This run uses the IHP SG13G2 PDK with a modified .lib file. The gates' delay, capacitance and power values were changed, so the results differ from those of the original IHP SG13G2. The other PDK files (.lef, .gds, wire RC) are unchanged.

## src/rtl/switch_pattern_gen.sv

```systemverilog
// Drives sw3/sw2/sw1 toward a requested chain entry one legal step at a time,
// so the downstream switch decoder only ever sees legal single-bit transitions.
module switch_pattern_gen #(
    parameter int unsigned STEP_DIV = 4
) (
    input  logic        clk,
    input  logic        rst,
    input  logic        req_valid,
    output logic        req_ready,
    input  logic [31:0] req_n3,
    input  logic [31:0] req_n2,
    input  logic [31:0] req_n1,
    output logic        sw3,
    output logic        sw2,
    output logic        sw1,
    output logic [2:0]  pos,
    output logic        busy,
    output logic        done,
    output logic        err
);

    typedef enum logic [1:0] {
        ST_IDLE  = 2'd0,
        ST_CHECK = 2'd1,
        ST_MOVE  = 2'd2
    } state_e;

    localparam logic [7:0] RELOAD = 8'(STEP_DIV - 32'd1);

    // Chain index to switch pattern {sw3, sw2, sw1}
    function automatic logic [2:0] chain_pat(input logic [2:0] idx);
        logic [2:0] pat;
        case (idx)
            3'd0:    pat = 3'b000;
            3'd1:    pat = 3'b100;
            3'd2:    pat = 3'b110;
            3'd3:    pat = 3'b111;
            3'd4:    pat = 3'b011;
            default: pat = 3'b000;
        endcase
        return pat;
    endfunction

    // Switch pattern to {legal, chain index}
    function automatic logic [3:0] pat_to_idx(input logic [2:0] pat);
        logic [3:0] res;
        case (pat)
            3'b000:  res = {1'b1, 3'd0};
            3'b100:  res = {1'b1, 3'd1};
            3'b110:  res = {1'b1, 3'd2};
            3'b111:  res = {1'b1, 3'd3};
            3'b011:  res = {1'b1, 3'd4};
            default: res = {1'b0, 3'd0};
        endcase
        return res;
    endfunction

    state_e      state_q, state_d;
    logic [31:0] n3_q, n3_d, n2_q, n2_d, n1_q, n1_d;
    logic [2:0]  pos_q, pos_d;
    logic [2:0]  sw_q, sw_d;
    logic [7:0]  cnt_q, cnt_d;
    logic        busy_q, busy_d;
    logic        done_q, done_d;
    logic        err_q, err_d;

    logic        req_ready_s;
    logic        in_set_s;
    logic [2:0]  pat_s;
    logic        tgt_ok_s;
    logic [2:0]  tgt_idx_s;
    logic [2:0]  next_pos_s;

    assign req_ready_s = (state_q == ST_IDLE);
    assign in_set_s    = ((n3_q == 32'd0) || (n3_q == 32'd3)) &&
                         ((n2_q == 32'd0) || (n2_q == 32'd2)) &&
                         ((n1_q == 32'd0) || (n1_q == 32'd1));
    assign pat_s       = {(n3_q != 32'd0), (n2_q != 32'd0), (n1_q != 32'd0)};
    assign {tgt_ok_s, tgt_idx_s} = pat_to_idx(pat_s);
    // The chain is linear, so the only path is toward the target index
    assign next_pos_s  = (tgt_idx_s > pos_q) ? (pos_q + 3'd1) : (pos_q - 3'd1);

    // Next-state, held request, step timing and status pulses
    always_comb begin
        state_d = state_q;
        n3_d    = n3_q;
        n2_d    = n2_q;
        n1_d    = n1_q;
        pos_d   = pos_q;
        sw_d    = sw_q;
        cnt_d   = cnt_q;
        done_d  = 1'b0;
        err_d   = 1'b0;
        case (state_q)
            ST_IDLE: begin
                if (req_valid && req_ready_s) begin
                    n3_d    = req_n3;
                    n2_d    = req_n2;
                    n1_d    = req_n1;
                    state_d = ST_CHECK;
                end else begin
                    state_d = ST_IDLE;
                end
            end
            ST_CHECK: begin
                if (!(in_set_s && tgt_ok_s)) begin
                    err_d   = 1'b1;
                    state_d = ST_IDLE;
                end else if (tgt_idx_s == pos_q) begin
                    done_d  = 1'b1;
                    state_d = ST_IDLE;
                end else begin
                    cnt_d   = RELOAD;
                    state_d = ST_MOVE;
                end
            end
            ST_MOVE: begin
                if (cnt_q == 8'd0) begin
                    pos_d = next_pos_s;
                    sw_d  = chain_pat(next_pos_s);
                    if (next_pos_s == tgt_idx_s) begin
                        done_d  = 1'b1;
                        state_d = ST_IDLE;
                    end else begin
                        cnt_d = RELOAD;
                    end
                end else begin
                    cnt_d = cnt_q - 8'd1;
                end
            end
            default: begin
                state_d = ST_IDLE;
            end
        endcase
        busy_d = (state_d != ST_IDLE);
    end

    // State and output registers; rst overrides any pending step or pulse
    always_ff @(posedge clk) begin
        if (rst) begin
            state_q <= ST_IDLE;
            n3_q    <= 32'd0;
            n2_q    <= 32'd0;
            n1_q    <= 32'd0;
            pos_q   <= 3'd0;
            sw_q    <= 3'b000;
            cnt_q   <= 8'd0;
            busy_q  <= 1'b0;
            done_q  <= 1'b0;
            err_q   <= 1'b0;
        end else begin
            state_q <= state_d;
            n3_q    <= n3_d;
            n2_q    <= n2_d;
            n1_q    <= n1_d;
            pos_q   <= pos_d;
            sw_q    <= sw_d;
            cnt_q   <= cnt_d;
            busy_q  <= busy_d;
            done_q  <= done_d;
            err_q   <= err_d;
        end
    end

    assign req_ready = req_ready_s;
    assign sw3       = sw_q[2];
    assign sw2       = sw_q[1];
    assign sw1       = sw_q[0];
    assign pos       = pos_q;
    assign busy      = busy_q;
    assign done      = done_q;
    assign err       = err_q;

endmodule

```

## config.mk

```make
export PLATFORM = ihp-sg13g2
export DESIGN_NAME = switch_pattern_gen
export DESIGN_NICKNAME = d
export VERILOG_FILES = /design/src/rtl/switch_pattern_gen.sv
export SDC_FILE = /design/constraint.sdc
export NUM_CORES = 1
export LEC_CHECK = 0
export ABC_CLOCK_PERIOD_IN_PS = 4800
export BUFFER_PORTS_ARGS = -buffer_cell sg13g2_buf_4
export CAP_MARGIN = 5
export CORE_MARGIN = 20
export CORE_UTILIZATION = 60
export CTS_CLUSTER_DIAMETER = 80
export DETAILED_ROUTE_END_ITERATION = 12
export HOLD_SLACK_MARGIN = 0.06
export LIB_FILES = /design/modified/sg13g2_stdcell_typ_1p20V_25C.lib
export PLACE_DENSITY = 0.9
export SYNTH_ARGS = -nofsm -noshare
export SYNTH_HDL_FRONTEND = slang
export SYNTH_SLANG_ARGS = --single-unit
```

## constraint.sdc

```tcl
create_clock -name clk -period 4.8 [get_ports clk]
set_clock_uncertainty 0.1 [all_clocks]
set_input_delay 0.24 -clock clk [delete_from_list [all_inputs] [get_ports clk]]
set_output_delay 0.24 -clock clk [all_outputs]
set_load 0.05 [all_outputs]
```

## ihp-sg13g2_excerpts/config.mk

```make
# From ihp-sg13g2/config.mk (excerpt)
# The design's config.mk overrides what is set with ?=.
export DONT_USE_CELLS += \
sg13g2_lgcp_1 \
sg13g2_sighold \
sg13g2_slgcp_1 \
sg13g2_dfrbp_2
export CORE_MARGIN ?= 17.5
export PLACE_DENSITY ?= 0.65
export MIN_ROUTING_LAYER    ?= Metal2
export MAX_ROUTING_LAYER    ?= Metal5
```

## ihp-sg13g2_excerpts/tech.lef

```lef
# From ihp-sg13g2/lef/sg13g2_tech.lef (excerpt)
LAYER Metal2
  TYPE ROUTING ;
  DIRECTION VERTICAL ;
  PITCH 0.48 ;
  WIDTH 0.20 ;
END Metal2
LAYER Metal3
  TYPE ROUTING ;
  DIRECTION HORIZONTAL ;
  PITCH 0.42 ;
  WIDTH 0.20 ;
END Metal3
LAYER Metal4
  TYPE ROUTING ;
  DIRECTION VERTICAL ;
  PITCH 0.48 ;
  WIDTH 0.20 ;
END Metal4
LAYER Metal5
  TYPE ROUTING ;
  DIRECTION HORIZONTAL ;
  PITCH 0.42 ;
  WIDTH 0.20 ;
END Metal5
# From ihp-sg13g2/lef/sg13g2_stdcell.lef (excerpt)
SITE CoreSite
  CLASS CORE ;
  SIZE 0.48 BY 3.78 ;
END CoreSite
```

## ihp-sg13g2_excerpts/setRC.tcl

```tcl
# From ihp-sg13g2/setRC.tcl (excerpt)
# Resistance in kohm and capacitance in pF, per um of wire. Final timing uses extracted values instead.
set_layer_rc -layer Metal2 -resistance 2.53519E-03 -capacitance 1.69121E-04
set_layer_rc -layer Metal3 -resistance 1.54329E-03 -capacitance 1.82832E-04
set_layer_rc -layer Metal4 -resistance 6.31424E-04 -capacitance 1.66454E-04
set_layer_rc -layer Metal5 -resistance 6.84051E-04 -capacitance 8.57431E-05
set_wire_rc -signal -resistance 2.07259E-03 -capacitance 1.73072E-04
set_wire_rc -clock -resistance 2.48603E-03 -capacitance 1.44812E-04
```

## ihp-sg13g2_excerpts/modified/cells.lib

```liberty
/* modified .lib: these are not the original PDK's values */
/* An excerpt, not the whole library; the values are the modified ones that the flow read. It holds,
   for a selection of cell families, the type with the most total area after synthesis of run 1.
   Some cells of the worst setup path after layout of run 1 are included. Delay tables are given for
   some arcs of that path, cut to the rows and columns near its slews and loads. Of an arc's
   conditions, only those that set its delay on the path are kept. Further tables are examples, with
   their first few index points only. Other cells, attributes and tables are omitted. */
/* /design/modified/sg13g2_stdcell_typ_1p20V_25C.lib (modified) */
library (sg13g2_stdcell_typ_1p20V_25C) {
  delay_model : table_lookup;
  capacitive_load_unit (1,pf);
  leakage_power_unit : "1pW";
  time_unit : "1ns";
  voltage_unit : "1V";
  input_threshold_pct_fall : 50;
  input_threshold_pct_rise : 50;
  nom_voltage : 1.2;
  output_threshold_pct_fall : 50;
  output_threshold_pct_rise : 50;
  slew_lower_threshold_pct_fall : 20;
  slew_lower_threshold_pct_rise : 20;
  slew_upper_threshold_pct_fall : 80;
  slew_upper_threshold_pct_rise : 80;
  power_lut_template (POWER_7x7ds1) {
    variable_1 : input_transition_time;
    variable_2 : total_output_net_capacitance;
  }
  lu_table_template (TIMING_DELAY_7x7ds1) {
    variable_1 : input_net_transition;
    variable_2 : total_output_net_capacitance;
  }
  power_lut_template (passive_POWER_7x1ds1) {
    variable_1 : input_transition_time;
  }
  cell (sg13g2_a21oi_1) {
    area : 9.072;
    cell_leakage_power : 112.187;
    pin (Y) {
      direction : "output";
      function : "!((A1*A2)+B1)";
      internal_power () {
        related_pin : "B1";
        rise_power (POWER_7x7ds1) {
          index_1 ("0.0186, 0.0966, 0.174");
          index_2 ("0.001, 0.0234, 0.039");
          values ( \
            "0.00171973, 0.00206285, 0.0020312", \
            "0.00167415, 0.00187201, 0.00190884", \
            "0.00179224, 0.00181331, 0.00185893" \
          );
        }
      }
    }
    pin (A1) {
      direction : "input";
      capacitance : 0.00328517;
    }
    pin (A2) {
      direction : "input";
      capacitance : 0.00332394;
    }
    pin (B1) {
      direction : "input";
      capacitance : 0.00313734;
    }
  }
  cell (sg13g2_a22oi_1) {
    area : 10.8486;
    pin (Y) {
      direction : "output";
      function : "!((A1*A2)+(B1*B2))";
      timing () {
        related_pin : "B1";
        timing_sense : negative_unate;
        timing_type : combinational;
        when : "(A1 * !A2)";
        cell_fall (TIMING_DELAY_7x7ds1) {
          index_1 ("0.174, 0.3294");
          index_2 ("0.001, 0.0234, 0.039");
          values ( \
            "0.120317, 0.30002, 0.400867", \
            "0.15191, 0.377126, 0.490398" \
          );
        }
      }
    }
    pin (A1) {
      direction : "input";
      capacitance : 0.00338293;
    }
    pin (A2) {
      direction : "input";
      capacitance : 0.0033743;
    }
    pin (B1) {
      direction : "input";
      capacitance : 0.00331128;
    }
    pin (B2) {
      direction : "input";
      capacitance : 0.00328678;
    }
  }
  cell (sg13g2_and4_1) {
    area : 14.5152;
    cell_leakage_power : 136.718;
    pin (X) {
      direction : "output";
      function : "(A*B*C*D)";
      timing () {
        related_pin : "A";
        timing_sense : positive_unate;
        timing_type : combinational;
        cell_rise (TIMING_DELAY_7x7ds1) {
          index_1 ("0.0186, 0.0966");
          index_2 ("0.001, 0.0234, 0.039");
          values ( \
            "0.169537, 0.293009, 0.360905", \
            "0.214351, 0.338845, 0.406621" \
          );
        }
      }
    }
    pin (A) {
      direction : "input";
      capacitance : 0.00184842;
    }
    pin (B) {
      direction : "input";
      capacitance : 0.00194672;
    }
    pin (C) {
      direction : "input";
      capacitance : 0.00194313;
    }
    pin (D) {
      direction : "input";
      capacitance : 0.00194934;
    }
  }
  cell (sg13g2_buf_1) {
    area : 7.2576;
    cell_leakage_power : 140.103;
    pin (X) {
      direction : "output";
      function : "A";
      timing () {
        related_pin : "A";
        timing_sense : positive_unate;
        timing_type : combinational;
        cell_rise (TIMING_DELAY_7x7ds1) {
          index_1 ("0.0186, 0.0966, 0.174");
          index_2 ("0.001, 0.0234");
          values ( \
            "0.0770364, 0.178738", \
            "0.12861, 0.231303", \
            "0.160871, 0.264707" \
          );
        }
      }
    }
    pin (A) {
      direction : "input";
      capacitance : 0.00172018;
    }
  }
  cell (sg13g2_dfrbpq_1) {
    area : 48.9888;
    cell_leakage_power : 546.252;
    pin (Q) {
      direction : "output";
      function : "IQ";
      timing () {
        related_pin : "CLK";
        timing_sense : non_unate;
        timing_type : rising_edge;
        cell_fall (TIMING_DELAY_7x7ds1) {
          index_1 ("0.0186, 0.0966");
          index_2 ("0.001, 0.0234");
          values ( \
            "0.277713, 0.376412", \
            "0.345409, 0.444335" \
          );
        }
      }
    }
    pin (CLK) {
      direction : "input";
      capacitance : 0.00293586;
      internal_power () {
        rise_power (passive_POWER_7x1ds1) {
          index_1 ("0.0186, 0.0966, 0.174");
          values ( \
            "0.00784323, 0.00756895, 0.0075877" \
          );
        }
      }
    }
    pin (D) {
      direction : "input";
      capacitance : 0.0015048;
    }
    pin (RESET_B) {
      direction : "input";
      capacitance : 0.00539186;
    }
    ff (IQ,IQN) {
      clear : "RESET_B'";
      clocked_on : "CLK";
      next_state : "D";
    }
  }
  cell (sg13g2_inv_1) {
    area : 5.4432;
    cell_leakage_power : 116.556;
    pin (Y) {
      direction : "output";
      function : "!(A)";
      timing () {
        related_pin : "A";
        timing_sense : negative_unate;
        timing_type : combinational;
        cell_rise (TIMING_DELAY_7x7ds1) {
          index_1 ("0.0186, 0.0966");
          index_2 ("0.001, 0.0234, 0.039");
          values ( \
            "0.0366052, 0.151116, 0.228084", \
            "0.0709035, 0.226735, 0.306769" \
          );
        }
      }
    }
    pin (A) {
      direction : "input";
      capacitance : 0.00252336;
    }
  }
  cell (sg13g2_mux2_1) {
    area : 18.144;
    cell_leakage_power : 251.266;
    pin (X) {
      direction : "output";
      function : "(!S*A0)+(S*A1)";
      timing () {
        related_pin : "A0";
        timing_sense : positive_unate;
        timing_type : combinational;
        cell_rise (TIMING_DELAY_7x7ds1) {
          index_1 ("0.0186, 0.0966");
          index_2 ("0.001, 0.0234, 0.039");
          values ( \
            "0.0925374, 0.175255, 0.227248", \
            "0.134134, 0.217242, 0.269348" \
          );
        }
      }
    }
    pin (A0) {
      direction : "input";
      capacitance : 0.002002;
    }
    pin (A1) {
      direction : "input";
      capacitance : 0.00207692;
    }
    pin (S) {
      direction : "input";
      capacitance : 0.00363622;
    }
  }
  cell (sg13g2_nand2_1) {
    area : 7.2576;
    cell_leakage_power : 99.1196;
    pin (Y) {
      direction : "output";
      function : "!(A*B)";
      internal_power () {
        related_pin : "B";
        rise_power (POWER_7x7ds1) {
          index_1 ("0.0186, 0.0966, 0.174");
          index_2 ("0.001, 0.0234, 0.039");
          values ( \
            "0.0012468, 0.0013411, 0.00132532", \
            "0.00114929, 0.00125409, 0.00125741", \
            "0.00122365, 0.00121467, 0.00123839" \
          );
        }
      }
    }
    pin (A) {
      direction : "input";
      capacitance : 0.00297251;
    }
    pin (B) {
      direction : "input";
      capacitance : 0.00306746;
    }
  }
  cell (sg13g2_nand4_1) {
    area : 10.8864;
    pin (Y) {
      direction : "output";
      function : "!(A*B*C*D)";
      timing () {
        related_pin : "A";
        timing_sense : negative_unate;
        timing_type : combinational;
        cell_fall (TIMING_DELAY_7x7ds1) {
          index_1 ("0.174, 0.3294, 0.6408");
          index_2 ("0.0234, 0.039");
          values ( \
            "0.317882, 0.447807", \
            "0.380965, 0.517354", \
            "0.481284, 0.638153" \
          );
        }
      }
    }
    pin (A) {
      direction : "input";
      capacitance : 0.00295716;
    }
    pin (B) {
      direction : "input";
      capacitance : 0.00310065;
    }
    pin (C) {
      direction : "input";
      capacitance : 0.00311994;
    }
    pin (D) {
      direction : "input";
      capacitance : 0.00308932;
    }
  }
  cell (sg13g2_nor4_1) {
    area : 10.8864;
    pin (Y) {
      direction : "output";
      function : "!(A+B+C+D)";
      timing () {
        related_pin : "A";
        timing_sense : negative_unate;
        timing_type : combinational;
        cell_rise (TIMING_DELAY_7x7ds1) {
          index_1 ("0.0186, 0.0966, 0.174");
          index_2 ("0.001, 0.0234, 0.039");
          values ( \
            "0.168012, 0.554773, 0.820656", \
            "0.204683, 0.592576, 0.859132", \
            "0.229117, 0.620574, 0.887658" \
          );
        }
      }
    }
    pin (A) {
      direction : "input";
      capacitance : 0.00215046;
    }
    pin (B) {
      direction : "input";
      capacitance : 0.00216216;
    }
    pin (C) {
      direction : "input";
      capacitance : 0.00214008;
    }
    pin (D) {
      direction : "input";
      capacitance : 0.00203946;
    }
  }
  cell (sg13g2_nor4_2) {
    area : 21.7728;
    cell_leakage_power : 331.228;
    pin (Y) {
      direction : "output";
      function : "!(A+B+C+D)";
    }
    pin (A) {
      direction : "input";
      capacitance : 0.00414639;
    }
    pin (B) {
      direction : "input";
      capacitance : 0.00411636;
    }
    pin (C) {
      direction : "input";
      capacitance : 0.00408388;
    }
    pin (D) {
      direction : "input";
      capacitance : 0.00398446;
    }
  }
  cell (sg13g2_o21ai_1) {
    area : 9.072;
    cell_leakage_power : 116.509;
    pin (Y) {
      direction : "output";
      function : "!((A1+A2)*B1)";
      timing () {
        related_pin : "A1";
        timing_sense : negative_unate;
        timing_type : combinational;
        cell_fall (TIMING_DELAY_7x7ds1) {
          index_1 ("0.174, 0.3294, 0.6408");
          index_2 ("0.001, 0.0234");
          values ( \
            "0.176177, 0.404344", \
            "0.218481, 0.498916", \
            "0.26968, 0.643778" \
          );
        }
      }
    }
    pin (A1) {
      direction : "input";
      capacitance : 0.00256238;
    }
    pin (A2) {
      direction : "input";
      capacitance : 0.00253886;
    }
    pin (B1) {
      direction : "input";
      capacitance : 0.00243932;
    }
  }
  cell (sg13g2_or2_1) {
    area : 9.072;
    cell_leakage_power : 133.278;
    pin (X) {
      direction : "output";
      function : "(A+B)";
    }
    pin (A) {
      direction : "input";
      capacitance : 0.00271563;
    }
    pin (B) {
      direction : "input";
      capacitance : 0.00252683;
    }
  }
  cell (sg13g2_or3_1) {
    area : 12.7008;
    pin (X) {
      direction : "output";
      function : "(A+B+C)";
      timing () {
        related_pin : "C";
        timing_sense : positive_unate;
        timing_type : combinational;
        cell_fall (TIMING_DELAY_7x7ds1) {
          index_1 ("0.3294, 0.6408");
          index_2 ("0.039, 0.0648, 0.108");
          values ( \
            "0.469019, 0.557723, 0.701971", \
            "0.551057, 0.64002, 0.783881" \
          );
        }
      }
    }
    pin (A) {
      direction : "input";
      capacitance : 0.00285365;
    }
    pin (B) {
      direction : "input";
      capacitance : 0.00278039;
    }
    pin (C) {
      direction : "input";
      capacitance : 0.00264339;
    }
  }
  cell (sg13g2_tiehi) {
    area : 7.2576;
    cell_leakage_power : 74.9053;
    pin (L_HI) {
      direction : "output";
      function : "1";
    }
  }
  cell (sg13g2_xnor2_1) {
    area : 14.5152;
    cell_leakage_power : 270.726;
    pin (Y) {
      direction : "output";
      function : "!(A^B)";
      timing () {
        related_pin : "A";
        timing_sense : non_unate;
        timing_type : combinational;
        cell_rise (TIMING_DELAY_7x7ds1) {
          index_1 ("0.0186, 0.0966, 0.174");
          index_2 ("0.001, 0.0234, 0.039");
          values ( \
            "0.0734347, 0.25166, 0.373068", \
            "0.110616, 0.295087, 0.416987", \
            "0.133714, 0.332595, 0.455548" \
          );
        }
      }
    }
    pin (A) {
      direction : "input";
      capacitance : 0.00449743;
    }
    pin (B) {
      direction : "input";
      capacitance : 0.00407065;
    }
  }
}
```

The following results are with the modified .lib, not the original.
## The excerpt's cells in the synthesized netlist of run 1

Cells by type:

| cell type | number | area (µm²) |
|---|---|---|
| dfrbpq_1 | 115 | 5633.7 |
| nand2_1 | 214 | 1553.1 |
| a21oi_1 | 115 | 1043.3 |
| buf_1 | 45 | 326.6 |
| nor4_2 | 12 | 261.3 |
| nor4_1 | 16 | 174.2 |
| o21ai_1 | 19 | 172.4 |
| nand4_1 | 9 | 98.0 |
| inv_1 | 12 | 65.3 |
| mux2_1 | 3 | 54.4 |
| a22oi_1 | 5 | 54.2 |
| and4_1 | 3 | 43.5 |
| xnor2_1 | 2 | 29.0 |
| or2_1 | 3 | 27.2 |
| or3_1 | 1 | 12.7 |
| tiehi | 1 | 7.3 |
| types not in the excerpt (14) | 62 | 564.3 |
| all cells | 637 | 10120.5 |

## Cell delays on the worst setup path of the routed design of run 1

Extracted parasitics: loads include the wires, and delays are computed at the effective capacitance, not at the whole load.

- Path kind: reg-to-reg
- Clock arrival at the launching flip-flop: 0.6653 ns

Arc by arc:

| cell type | arc | edge in and out | wire delay to the input (ns) | input transition (ns) | fanout | load capacitance (pF) | cell delay (ns) | output arrival (ns) |
|---|---|---|---|---|---|---|---|---|
| dfrbpq_1 | CLK -> Q | rise -> fall | 0.0000 | 0.0673 | 2 | 0.0202 | 0.4044 | 1.0697 |
| nor4_1 | A -> Y | fall -> rise | 0.0003 | 0.1253 | 1 | 0.0221 | 0.5797 | 1.6498 |
| nand4_1 | A -> Y | rise -> fall | 0.0007 | 0.6001 | 3 | 0.0246 | 0.4798 | 2.1303 |
| or3_1 | C -> X | fall -> fall | 0.0005 | 0.3951 | 8 | 0.0415 | 0.4945 | 2.6253 |
| nor4_2 | B -> Y | fall -> rise | 0.0013 | 0.2201 | 1 | 0.0115 | 0.3200 | 2.9466 |
| a22oi_1 | B1 -> Y | rise -> fall | 0.0002 | 0.2387 | 2 | 0.0130 | 0.2403 | 3.1871 |
| a21o_1 | A2 -> X | fall -> fall | 0.0002 | 0.2063 | 2 | 0.0145 | 0.2992 | 3.4865 |
| a21oi_1 | A2 -> Y | fall -> rise | 0.0002 | 0.0935 | 4 | 0.0254 | 0.3422 | 3.8288 |
| o21ai_1 | A1 -> Y | rise -> fall | 0.0009 | 0.3482 | 1 | 0.0074 | 0.3038 | 4.1336 |

- Arrival time: 4.1337 ns
- Data required time: 5.0499 ns
- Setup slack: 0.9161 ns

The following results are with the modified .lib, not the original.
==> results of run 1 <==
## final cells by class
type	instances	area, sq um	area share [%]
clock buffers	62	1050	6.87
flip-flops and latches	115	5630	37.0
tie cells	115	835	5.49
inverters	12	65.3	0.429
multi-input cells	461	4060	26.7
repair buffers	257	3570	23.5
## repair_timing
item	4_1_cts	5_1_grt
endpoints found under the hold margin	109	0
setup endpoints to repair	0	0
hold buffers	102	0
## report_power, final
| group | internal [mW] | total [mW] | switching, mW |
|---|---|---|---|
| sequential | 0.952 | 0.974 | 0.0220 |
| clock | 0.463 | 0.800 | 0.337 |
| combinational | 0.0945 | 0.216 | 0.122 |
## routing by layer
layer	routed length, microns	part of all wire [%]
Metal3	11800	36
Metal4	4510	14
Metal2	16600	50
Metal5	170	0.51
## worst reg2reg max path, stage delays in order (launching register included)
cell      delay, ns
dfrbpq_1       0.40
nor4_1         0.58
nand4_1        0.48
or3_1          0.49
nor4_2         0.32
a22oi_1        0.24
a21o_1         0.30
a21oi_1        0.34
o21ai_1        0.30
## cell families (layout without fill, tap and decap cells)
kind of cell              after synthesis  in the layout  synth area share (%)
muxes                                   3              3                 0.538
xor gates and xnor gates                2              2                 0.287
AOI/OAI and AO/OA                     144            144                  13.2
and+or+nand+nor                       312            312                  26.0
buffers and inverters                  60            331                  4.20
DFF                                   115            115                  55.7
other                                   1            115                0.0717
## worst max-delay path by stage
stage                          start  slack (ns)                    end
3_3_place_gp   n1_q[28]$_SDFFE_PP0P_        1.90  cnt_q[5]$_SDFFE_PP0P_
5_1_grt         n1_q[1]$_SDFFE_PP0P_        0.85  cnt_q[1]$_SDFFE_PP0P_
4_1_cts         n1_q[1]$_SDFFE_PP0P_        1.72  cnt_q[5]$_SDFFE_PP0P_
3_5_place_dp    n1_q[1]$_SDFFE_PP0P_        1.78  cnt_q[5]$_SDFFE_PP0P_
2_1_floorplan    pos[0]$_SDFFE_PP0P_        2.18  cnt_q[4]$_SDFFE_PP0P_
6_report       n1_q[28]$_SDFFE_PP0P_        0.92  cnt_q[1]$_SDFFE_PP0P_
## registers in the layout, summed over array words and instances (netlist names)
signal   cells
busy         1
pos          3
done         1
cnt_q        8
n2_q        32
sw_q         3
n3_q        32
n1_q        32
state_q      2
err          1
## cells in the final DEF (no fill, tap or decap), drive strengths merged
| cell type | netlist | layout |
|---|---|---|
| dlygate4sd3 | 0 | 102 |
| nand3 | 4 | 4 |
| nor3 | 12 | 12 |
| and4 | 3 | 3 |
| or3 | 1 | 1 |
| nor4 | 28 | 28 |
| nand2 | 215 | 215 |
| a221oi | 3 | 3 |
| or2 | 3 | 3 |
| nand4 | 9 | 9 |
| and3 | 1 | 1 |
| and2 | 3 | 3 |
| o21ai | 19 | 19 |
| mux2 | 3 | 3 |
| inv | 12 | 12 |
| a21oi | 115 | 115 |
| buf | 48 | 217 |
| tiehi | 1 | 115 |
| a21o | 2 | 2 |
| dfrbpq | 115 | 115 |
| a22oi | 5 | 5 |
| xnor2 | 2 | 2 |
| nor2b | 3 | 3 |
| nand2b | 6 | 6 |
| nor2 | 24 | 24 |
## stage by stage
step                area (sq um)  total power [mW]
detailed placement         12500              1.13
finish                     15200              1.99
CTS                        15200              1.92
global route               15200              2.04
global placement           12500              1.12
floorplan                  10900              1.06
==> summary.md, run 1 <==
| Metric | Value |
|---|---|
| Critical path cell sequence | `nor4_1 -> nand4_1 -> or3_1 -> nor4_2 -> a22oi_1 -> a21o_1 -> a21oi_1 -> o21ai_1` |
| Placement Rows | `33` |
| Area leader, netlist | `dfrbpq_1` |
| Core Util, Final | `roughly 94%` |
| Run status | `complete, but fails checks` |
| # Post-CTS Setup Buffers | `0` |
| Initial antenna violation count | `0` |
| Unrepaired setup endpoints after global routing | `no` |
| Seq cells post-synth | `115` |
| Slowest stage delay, CP | `between 0.5 and 0.6 ns` |
| Hold Path Cell Cnt | `4` |
| GRT Residual Overflow | `0` |
| Final Cycle Share | `between 80% and 90%` |
| Fillers | `between 200 and 300` |
| Port Buffers | `108` |
| Rel. slew slack | `76.1%` |
| Antenna Nets Post-Route | `0` |
| Startpoint Class | `flip-flop` |
| Starting density of the core | `a little over three fifths` |
| Max Root-Sink Buffers | `3` |
| Metal3 GRT Util | `between 10% and 20%` |
| Core area | `about 16000 sq um` |
| Synth area leaders | `dfrbpq_1 (56%), nand2_1 (15%), a21oi_1 (10%), buf_1 (3.2%), nor4_2 (2.6%)` |
| Final count of negative-setup-slack endpoints | `0` |
| DRT Wirelength | `33.0 mm` |
| Flop2flop setup slack | `0.92 ns` |
| Slowest-stage cell, CP | `nor4_1` |
| Vias in the first global route | `6606` |
| Synth Area per Inst | `between 15 and 20 sq um` |
| GR Util Metal4 | `about 3.4%` |
| CP Max Fanout | `8` |
| Clk root buf | `buf_4` |
| Total Neg Setup Slack | `0 ns` |
| Worst Path Class, Setup | `flip-flop to flip-flop` |
| Final Hold Viols | `0` |
| Area delta synth->final | `50.3%` |
| # nets final | `approximately 1100` |
| CP delay by family, top | `simple AND/OR/NAND/NOR gates` |
| Max-cap violation count | `0` |
| Most frequent cells after synthesis | `nand2_1 (214), a21oi_1 (115), dfrbpq_1 (115)` |
| First-pass GRT wire length | `49.4 mm` |
| Cts repair resizes | `0` |
| Largest net degree at the start of global routing | `17` |
| Share of cells above drive strength 1 | `a little under a fifth` |
| CTS buffer count | `a little under 50` |
| Worst IR Drop VDD | `roughly 1.4 mV` |
| Sequential area share after synthesis | `roughly 56%` |
| Maximum level of the CTS H-tree | `5` |
| Die H | `between 150 and 200 microns` |
| Clock-pin transition on the worst setup and hold timing paths | `~0.070 ns` |
| Final hold slack | `roughly 0.14 ns` |
| I/O pin count | `about 110` |
| DR DRC count | `0` |
| Well Taps | `0` |
| Die W | `between 150 and 200 microns` |
| Die area | `between 20000 and 30000 sq um` |
| Violated checks | `max-fanout violations` |
| # diodes | `0` |
| Via count | `slightly below 7000` |
| Worst Path Required | `5.05 ns` |
| Clock latency on the worst-skew pair | `about 0.67 ns` |
| TritonCTS clock tree | `done` |
| Crit path DAT | `about 4.1 ns` |
| Vias per inst | `roughly 6.7` |
| R2R cell count | `8` |
| Total instance count after detailed placement | `around 860` |
| CP endpoint kind | `flip-flop` |
| Final worst setup slack | `approximately 0.92 ns` |
| Worst Path Buf+Inv | `0` |
| Slew Limit Fails | `0` |
| Cell area after synthesis | `approximately 10000 sq um` |
| Top_reg_cell synth | `dfrbpq_1` |
| Hold Crit Endpoint | `n3_q[21]$_SDFFE_PP0P_` |
| DP Wirelength | `between 15 and 20 mm` |
| # clock sinks | `115` |
| Crit path time final | `a little under 4 ns` |
| Gr busiest metal | `Metal2` |
| DRT iter0 DRCs | `between 700 and 800` |
| HP Start | `req_valid` |
| R2R Path End | `cnt_q[1]$_SDFFE_PP0P_` |
| Max Clk Rate | `257 MHz` |
| Fin cells | `approximately 1000` |
| Min-Delay Path Class | `primary input to flip-flop` |
| Detailed Routing Iterations Pass 1 | `5` |
| Ys Warns | `1` |
| Instance count of the mapped netlist | `about 640` |
| Reg-to-reg startpoint | `n1_q[28]$_SDFFE_PP0P_` |
| Pre-CTS setup slack | `1.78 ns` |
| GR Util All Layers | `between 10% and 20%` |
| GR Metal2 Demand/Resource | `between 40% and 50%` |
| Count of different cell masters after synthesis | `30` |
| Top cell type's share of synthesized area | `approximately 56%` |
| Leakage | `roughly 290 nW` |
| Routed len/inst | `~32 microns` |
| RD Place Congestion | `0.562` |
| Slew @ Worst Pin | `0.600 ns` |
| Power per standard cell area | `between 100 and 150 nW/um^2` |
| Critical path depth | `8` |
| Count leader, synth | `nand2_1` |
| Pins over their fanout limit | `1` |
Note: power is estimated with default switching activity, not from simulation.
==> inputs of run 2 (changes only) <==
==> config.mk (replaced) <==
export PLATFORM = ihp-sg13g2
export DESIGN_NAME = switch_pattern_gen
export DESIGN_NICKNAME = d
export VERILOG_FILES = /design/src/rtl/switch_pattern_gen.sv
export SDC_FILE = /design/constraint.sdc
export NUM_CORES = 1
export LEC_CHECK = 0
export ABC_CLOCK_PERIOD_IN_PS = 3380
export BUFFER_PORTS_ARGS = -buffer_cell sg13g2_buf_4
export CAP_MARGIN = 5
export CORE_MARGIN = 20
export CORE_UTILIZATION = 51
export CTS_CLUSTER_DIAMETER = 80
export DETAILED_ROUTE_END_ITERATION = 12
export HOLD_SLACK_MARGIN = 0.06
export LIB_FILES = /design/modified/sg13g2_stdcell_typ_1p20V_25C.lib
export PLACE_DENSITY = 0.82
export SYNTH_ARGS = -nofsm -noshare
export SYNTH_HDL_FRONTEND = slang
export SYNTH_SLANG_ARGS = --single-unit
==> constraint.sdc (replaced) <==
create_clock -name clk -period 3.38 [get_ports clk]
set_clock_uncertainty 0.1 [all_clocks]
set_input_delay 0.169 -clock clk [delete_from_list [all_inputs] [get_ports clk]]
set_output_delay 0.169 -clock clk [all_outputs]
set_load 0.05 [all_outputs]
The following results are with the modified .lib, not the original.
==> run 2 against run 1 <==
The run still ends with max-fanout violations unresolved; hold slack worse by 0.0015 ns; largest cell class unchanged; global-route usage shrank 4.2 points; critical path depth did not move; clock power grew 120%; setup slack got worse by 0.67 ns; register-to-register slack got worse by 0.67 ns; critical endpoint is now cnt_q[5]$_SDFFE_PP0P_; sequential share of layout area fell by 1.7 points.
==> summary.md, run 2 (synthesized netlist as in run 1, its figures left out) <==
| Metric | Value |
|---|---|
| Run status | `complete, but fails checks` |
| Violated checks | `max-fanout violations` |
| Most frequent CP cell | `a21o_1` |
| R2R Path End | `cnt_q[5]$_SDFFE_PP0P_` |
| Core Util, Final | `83.4% (-11 points)` |
| Pre-CTS setup slack | `0.410 ns (-1.37 ns)` |
| Setup crit end | `cnt_q[5]$_SDFFE_PP0P_` |
| Vias per inst | `5.87 (-12%)` |
| Beginning of the critical path | `n3_q[16]$_SDFFE_PP0P_` |
| Total Neg Setup Slack | `0 ns (unchanged)` |
| Core area | `19100 sq um (+18%)` |
| Slew @ Worst Pin | `0.484 ns (-0.116 ns)` |
| Vias in the first global route | `5919 (-10%)` |
| Die H | `181 microns (+6.5%)` |
| Die W | `181 microns (+6.5%)` |
| Clock-pin transition on the worst setup and hold timing paths | `0.05 ns (-0.02 ns)` |
| # clock sinks | `115 (unchanged)` |
| Clk root buf | `buf_8` |
| Via count | `6070 (-11%)` |
| Critical path depth | `8 (unchanged)` |
| Antenna Nets Post-Route | `0 (unchanged)` |
| Worst Path Class, Setup | `flip-flop to flip-flop` |
| Final worst setup slack | `0.243 ns (-0.673 ns)` |
| Clock latency on the worst-skew pair | `0.56 ns (-0.11 ns)` |
| CTS buffer count | `49 (unchanged)` |
| Port Buffers | `108 (unchanged)` |
| Cts repair resizes | `0 (unchanged)` |
| CP Max Fanout | `6 (-2)` |
| Slowest stage delay, CP | `0.47 ns (-0.11 ns)` |
| Power per standard cell area | `213 nW/um^2 (+63%)` |
| Max Root-Sink Buffers | `3 (unchanged)` |
| Startpoint Class | `flip-flop` |
| Detailed Routing Iterations Pass 1 | `4 (-1)` |
| DRT iter0 DRCs | `404 (-48%)` |
| Max-cap violation count | `0 (unchanged)` |
| Largest net degree at the start of global routing | `17 (unchanged)` |
| Starting density of the core | `52.9% (-9.7 points)` |
| Fin cells | `1034 (+1.2%)` |
| DP Wirelength | `16.4 mm (+2.1%)` |
| CP endpoint kind | `flip-flop` |
| Cell area after layout | `16000 sq um (+5.0%)` |
| Power, Total | `3.40 mW (+71%)` |
| DR DRC count | `0 (unchanged)` |
| Share of cells above drive strength 1 | `17.9% (-0.21 points)` |
| CP delay by family, top | `compound AO/OA/AOI/OAI gates` |
| Leakage | `459 nW (+60%)` |
| GR Util All Layers | `11.2% (-4.2 points)` |
| GRT Residual Overflow | `0 (unchanged)` |
| Well Taps | `0 (unchanged)` |
| # Post-CTS Setup Buffers | `0 (unchanged)` |
| Final Cycle Share | `92.8% (+12 points)` |
| Slew Limit Fails | `0 (unchanged)` |
| Reg-to-reg startpoint | `n3_q[16]$_SDFFE_PP0P_` |
| Slowest-stage cell, CP | `o21ai_1` |
| Min-Delay Path Class | `primary input to flip-flop` |
| Most common cell after layout, fill and taps aside | `nand2_1` |
| Placement Rows | `36 (+9.1%)` |
| Pins over their fanout limit | `1 (unchanged)` |
| Biggest regs | `n1_q x32, n2_q x32, n3_q x32` |
| Worst IR Drop VDD | `3.15 mV (+130%)` |
| # nets final | `1122 (+1.1%)` |
| Crit path time final | `3.14 ns (-0.747 ns)` |
| I/O pin count | `109 (unchanged)` |
| Routed len/inst | `26.5 microns (-18%)` |
| Final hold slack | `0.140 ns (-0.00151 ns)` |
| R2R cell count | `8 (unchanged)` |
| Die area | `32700 sq um (+13%)` |
| Critical path cell sequence | `nor4_2 -> nand4_1 -> o21ai_1 -> and2_1 -> a21oi_1 -> a21o_1 -> a21o_1 -> a221oi_1` |
| Maximum level of the CTS H-tree | `5 (unchanged)` |
| Unrepaired setup endpoints after global routing | `no` |
| Worst Path Required | `3.51 ns (-1.54 ns)` |
| First-pass GRT wire length | `41.8 mm (-15%)` |
| Commonest non-fill, non-tap cells in the layout | `nand2_1 (214), buf_4 (121), a21oi_1 (115), dfrbpq_1 (115), tiehi (115)` |
| Final Hold Viols | `0 (unchanged)` |
| Initial antenna violation count | `0 (unchanged)` |
| Final count of negative-setup-slack endpoints | `0 (unchanged)` |
| Total instance count after detailed placement | `868 (+1.2%)` |
| Area delta synth->final | `57.7%` |
| Placed Area | `12600 sq um (+0.58%)` |
| Flop2flop setup slack | `0.24 ns (-0.67 ns)` |
| Hold Path Cell Cnt | `4 (unchanged)` |
| DRT Wirelength | `27.4 mm (-17%)` |
| Rel. slew slack | `80.7% (+4.6 points)` |
| RD Place Congestion | `0.539 (-4.1%)` |
| TritonCTS clock tree | `done` |
| Crit path DAT | `3.27 ns (-0.86 ns)` |
| # diodes | `0 (unchanged)` |
| Max Clk Rate | `319 MHz (+24%)` |
| Worst Path Buf+Inv | `0 (unchanged)` |
run 2: cell types whose count changed in the layout (fill, tap and decap cells not counted), sizes merged:
cell / delta
dlygate4sd3: +2
buf: +10
run 2: metal layers:
| layer | vias up | share of wire [%] | GRT usage [%] | wire, microns |
|---|---|---|---|---|
| Metal3 | 295 | 36 | 14.2 | 9970 |
| Metal1 | 2922 | - | - | - |
| Metal2 | 2851 | 56 | 32.1 | 15400 |
| Metal4 | 2 | 7.2 | 0.957 | 1960 |
| Metal5 | - | 0.11 | 0 | 29 |
run 2: worst min path at each step:
stage / end / from
2_1_floorplan: n1_q[0]$_SDFFE_PP0P_ / req_n1[0]
3_3_place_gp: n3_q[28]$_SDFFE_PP0P_ / req_n3[28]
3_5_place_dp: n1_q[13]$_SDFFE_PP0P_ / req_n1[13]
4_1_cts: n2_q[23]$_SDFFE_PP0P_ / rst
5_1_grt: n2_q[10]$_SDFFE_PP0P_ / req_valid
6_report: n2_q[12]$_SDFFE_PP0P_ / req_valid
run 2: layout make-up:
| cell class | count | area (sq um) |
|---|---|---|
| multi-input cells | 461 | 4060 |
| fillers | 609 | 3180 |
| inverters | 12 | 65.3 |
| tie cells | 115 | 835 |
| repair buffers | 269 | 3680 |
| clock buffers | 62 | 1690 |
| flip-flops and latches | 115 | 5630 |
run 2: worst reg2reg max path, stage by stage, from the launching register on:
cell and delay (ns):
dfrbpq_1 0.38, nor4_2 0.25, nand4_1 0.35, o21ai_1 0.47, and2_1 0.26, a21oi_1 0.15
a21o_1 0.25, a21o_1 0.30, a221oi_1 0.30
run 2: what timing repair did:
item / 4_1_cts / 5_1_grt
hold buffers: 103 / 1
endpoints found under the hold margin: 96 / 1
endpoints found under the setup margin: 0 / 0
run 2: report_power, final:
part | internal, mW | switching [mW]
registers | 1.36 | 0.0251
clock network | 1.20 | 0.524
logic | 0.137 | 0.156
==> inputs of run 3 (changes only) <==
--- a/config.mk
+++ b/config.mk
@@ -14,7 +14,7 @@
 export DETAILED_ROUTE_END_ITERATION = 12
 export HOLD_SLACK_MARGIN = 0.06
 export LIB_FILES = /design/modified/sg13g2_stdcell_typ_1p20V_25C.lib
-export PLACE_DENSITY = 0.82
+export PLACE_DENSITY = 0.8
 export SYNTH_ARGS = -nofsm -noshare
 export SYNTH_HDL_FRONTEND = slang
 export SYNTH_SLANG_ARGS = --single-unit
The following results are with the modified .lib, not the original.
==> run 3 against run 2 <==
The run still ends with max-fanout violations unresolved; register-to-register slack got worse by 0.02 ns; critical path depth did not move; power fell by 0.45%; via count fell by 4.1%; fmax fell by 0.78%; global-route usage fell by 0.32 points.
==> summary.md, run 3 (synthesized netlist as in run 1, its figures left out) <==
| Metric | Value |
|---|---|
| Run status | `complete, but fails checks` |
| Violated checks | `max-fanout violations` |
| I/O pin count | `109 (unchanged)` |
| Die H | `181 microns (unchanged)` |
| Clock-pin transition on the worst setup and hold timing paths | `0.04 ns (about the same)` |
| Power per standard cell area | `213 nW/um^2 (about the same)` |
| R2R Path End | `cnt_q[4]$_SDFFE_PP0P_` |
| Antenna Nets Post-Route | `0 (unchanged)` |
| Slew Limit Fails | `0 (unchanged)` |
| RD Place Congestion | `0.532 (-1.4%)` |
| # Post-CTS Setup Buffers | `0 (unchanged)` |
| Pins over their fanout limit | `1 (unchanged)` |
| # diodes | `0 (unchanged)` |
| Metal3 GRT Util | `13.3% (-0.93 points)` |
| Wire length on Metal2 | `15.1 mm (-2.1%)` |
| DR WL Metal4 | `1.96 mm (about the same)` |
| Multi-input logic area | `4060 sq um (unchanged)` |
| CP endpoint kind | `flip-flop` |
| Share of cells above drive strength 1 | `18.3% (+0.45 points)` |
| # nets final | `1113 (-0.80%)` |
| Combinational share of power | `8.4% (-0.2 points)` |
| Worst Path Class, Setup | `flip-flop to flip-flop` |
| Final count of negative-setup-slack endpoints | `0 (unchanged)` |
| Clk root buf | `buf_8` |
| Crit path DAT | `3.32 ns (+0.05 ns)` |
| Die area | `32700 sq um (unchanged)` |
| Startpoint Class | `flip-flop` |
| Max-cap violation count | `0 (unchanged)` |
| First-pass GRT wire length | `40.7 mm (-2.8%)` |
| Max Clk Rate | `316 MHz (-0.78%)` |
| Critical path cell sequence | `nor4_1 -> nand4_1 -> or3_1 -> nor3_1 -> a22oi_1 -> a21o_1 -> a21o_1 -> a221oi_1` |
| Slew @ Worst Pin | `0.463 ns (-0.0207 ns)` |
| Fillers | `657 (+7.9%)` |
| Via count | `5822 (-4.1%)` |
| Detailed Routing Iterations Pass 1 | `5 (+1)` |
| Final Hold Viols | `0 (unchanged)` |
| Largest net degree at the start of global routing | `17 (unchanged)` |
| Cell area after layout | `15900 sq um (-0.49%)` |
| Internal cell power | `2.70 mW (about the same)` |
| Most frequent CP cell | `a21o_1` |
| DP Wirelength | `16.2 mm (-0.86%)` |
| Die W | `181 microns (unchanged)` |
| Hold Buf Count CTS | `102 (-0.97%)` |
| Gr busiest metal | `Metal2` |
| Worst Path Required | `3.54 ns (+0.03 ns)` |
| GR Util All Layers | `10.9% (-0.32 points)` |
| Clock power frac | `50.7% (about the same)` |
| Slowest-stage cell, CP | `or3_1` |
| Clock latency on the worst-skew pair | `0.56 ns (about the same)` |
| Rel. slew slack | `81.5% (+0.83 points)` |
| Min-Delay Path Class | `primary input to flip-flop` |
| Area delta synth->final | `56.9%` |
| Flop2flop setup slack | `0.22 ns (-0.02 ns)` |
| DR DRC count | `0 (unchanged)` |
| Hold Path Cell Cnt | `4 (unchanged)` |
| Hold Crit Endpoint | `n1_q[2]$_SDFFE_PP0P_` |
| Reg area | `5630 sq um (unchanged)` |
| Pre-CTS setup slack | `0.431 ns (+0.0208 ns)` |
| Worst IR Drop VDD | `4.19 mV (+33%)` |
| DRT Wirelength | `26.2 mm (-4.2%)` |
| Max Root-Sink Buffers | `3 (unchanged)` |
| Leakage | `448 nW (-2.4%)` |
| Total Neg Setup Slack | `0 ns (unchanged)` |
| GRT Residual Overflow | `0 (unchanged)` |
| Placement Rows | `36 (unchanged)` |
| Initial antenna violation count | `0 (unchanged)` |
| Final worst setup slack | `0.218 ns (-0.0247 ns)` |
| GR Metal2 Demand/Resource | `31.3% (-0.78 points)` |
| Crit path time final | `3.16 ns (+0.0247 ns)` |
| Cts repair resizes | `0 (unchanged)` |
| DRT iter0 DRCs | `401 (-0.74%)` |
| Slowest stage delay, CP | `0.45 ns (-0.02 ns)` |
| Routed len/inst | `25.6 microns (-3.3%)` |
| CTS buffer count | `49 (unchanged)` |
| P_sw | `691 uW (-1.9%)` |
| Most common cell after layout, fill and taps aside | `nand2_1` |
| Switching Fraction | `20.4% (-0.31 points)` |
| Core Util, Final | `83.0% (-0.41 points)` |
| Core area | `19100 sq um (unchanged)` |
| CP Max Fanout | `8 (+2)` |
| Port Buffers | `108 (unchanged)` |
| Maximum level of the CTS H-tree | `5 (unchanged)` |
| TritonCTS clock tree | `done` |
| Starting density of the core | `52.9% (unchanged)` |
| Vias per inst | `5.68 (-3.2%)` |
| Well Taps | `0 (unchanged)` |
| R2R cell count | `8 (unchanged)` |
| Biggest regs | `n1_q x32, n2_q x32, n3_q x32` |
| Unrepaired setup endpoints after global routing | `no` |
| Vias in the first global route | `5932 (+0.22%)` |
| Final Cycle Share | `93.5% (+0.73 points)` |
| GR Util Metal4 | `1.46% (+0.51 points)` |
| Metal3 routed wirelength | `9.16 mm (-8.1%)` |
| Sequential power share | `40.9% (+0.2 points)` |
| HP Start | `req_valid` |
| Reg-to-reg startpoint | `n1_q[14]$_SDFFE_PP0P_` |
| Placed Area | `12500 sq um (-0.36%)` |
| # clock sinks | `115 (unchanged)` |
| Commonest non-fill, non-tap cells in the layout | `nand2_1 (214), buf_4 (121), a21oi_1 (115), dfrbpq_1 (115), tiehi (115)` |
==> run 3: cell count changes in the layout (fill, tap and decap cells not counted) <==
cell	delta
dlygate4sd3_1	-2
buf_1	-10
buf_2	+3
==> run 3: cell type report <==
type	count	area share, %
tie	115	5.25
timing repair buffer	260	22.7
sequential	115	35.5
inverter	12	0.411
multi-input combinational	461	25.5
clock buffer	62	10.7
==> run 3: power by group through the flow <==
stage	registers [mW]	logic (mW)	clock network, mW
after floorplan	1.39	0.115	0
after global placement	1.39	0.202	0
after detailed placement	1.40	0.208	0
after CTS	1.38	0.268	1.71
after global routing	1.39	0.312	1.80
final	1.39	0.286	1.72
==> run 3: per-layer routing <==
layer   up-vias  share of wire, %
Metal1     2893                 -
Metal2     2681                57
Metal3      244                35
Metal4        4               7.5
Metal5        -              0.10
==> run 3: stage by stage <==
stage	cells	hold WS (ns)	power, mW
finish	1025	0.0942	3.39
global route	1025	0.116	3.50
CTS	1025	0.0817	3.36
detailed placement	861	0.351	1.61
global placement	861	0.344	1.60
floorplan	751	0.241	1.51
==> run 3: critical path, delay by kind of cell, from the launching register on <==
kind | cells | cell delay, ns
AND/OR/NAND/NOR | 4 | 1.37
AO/OA/AOI/OAI | 4 | 1.03
flip-flops | 1 | 0.36
==> run 3: worst max-delay path by stage <==
stage	start	end
2_1_floorplan	pos[0]$_SDFFE_PP0P_	cnt_q[4]$_SDFFE_PP0P_
3_3_place_gp	n1_q[13]$_SDFFE_PP0P_	cnt_q[4]$_SDFFE_PP0P_
3_5_place_dp	n1_q[28]$_SDFFE_PP0P_	cnt_q[4]$_SDFFE_PP0P_
4_1_cts	n1_q[28]$_SDFFE_PP0P_	cnt_q[4]$_SDFFE_PP0P_
5_1_grt	n1_q[14]$_SDFFE_PP0P_	cnt_q[5]$_SDFFE_PP0P_
6_report	n1_q[14]$_SDFFE_PP0P_	cnt_q[4]$_SDFFE_PP0P_
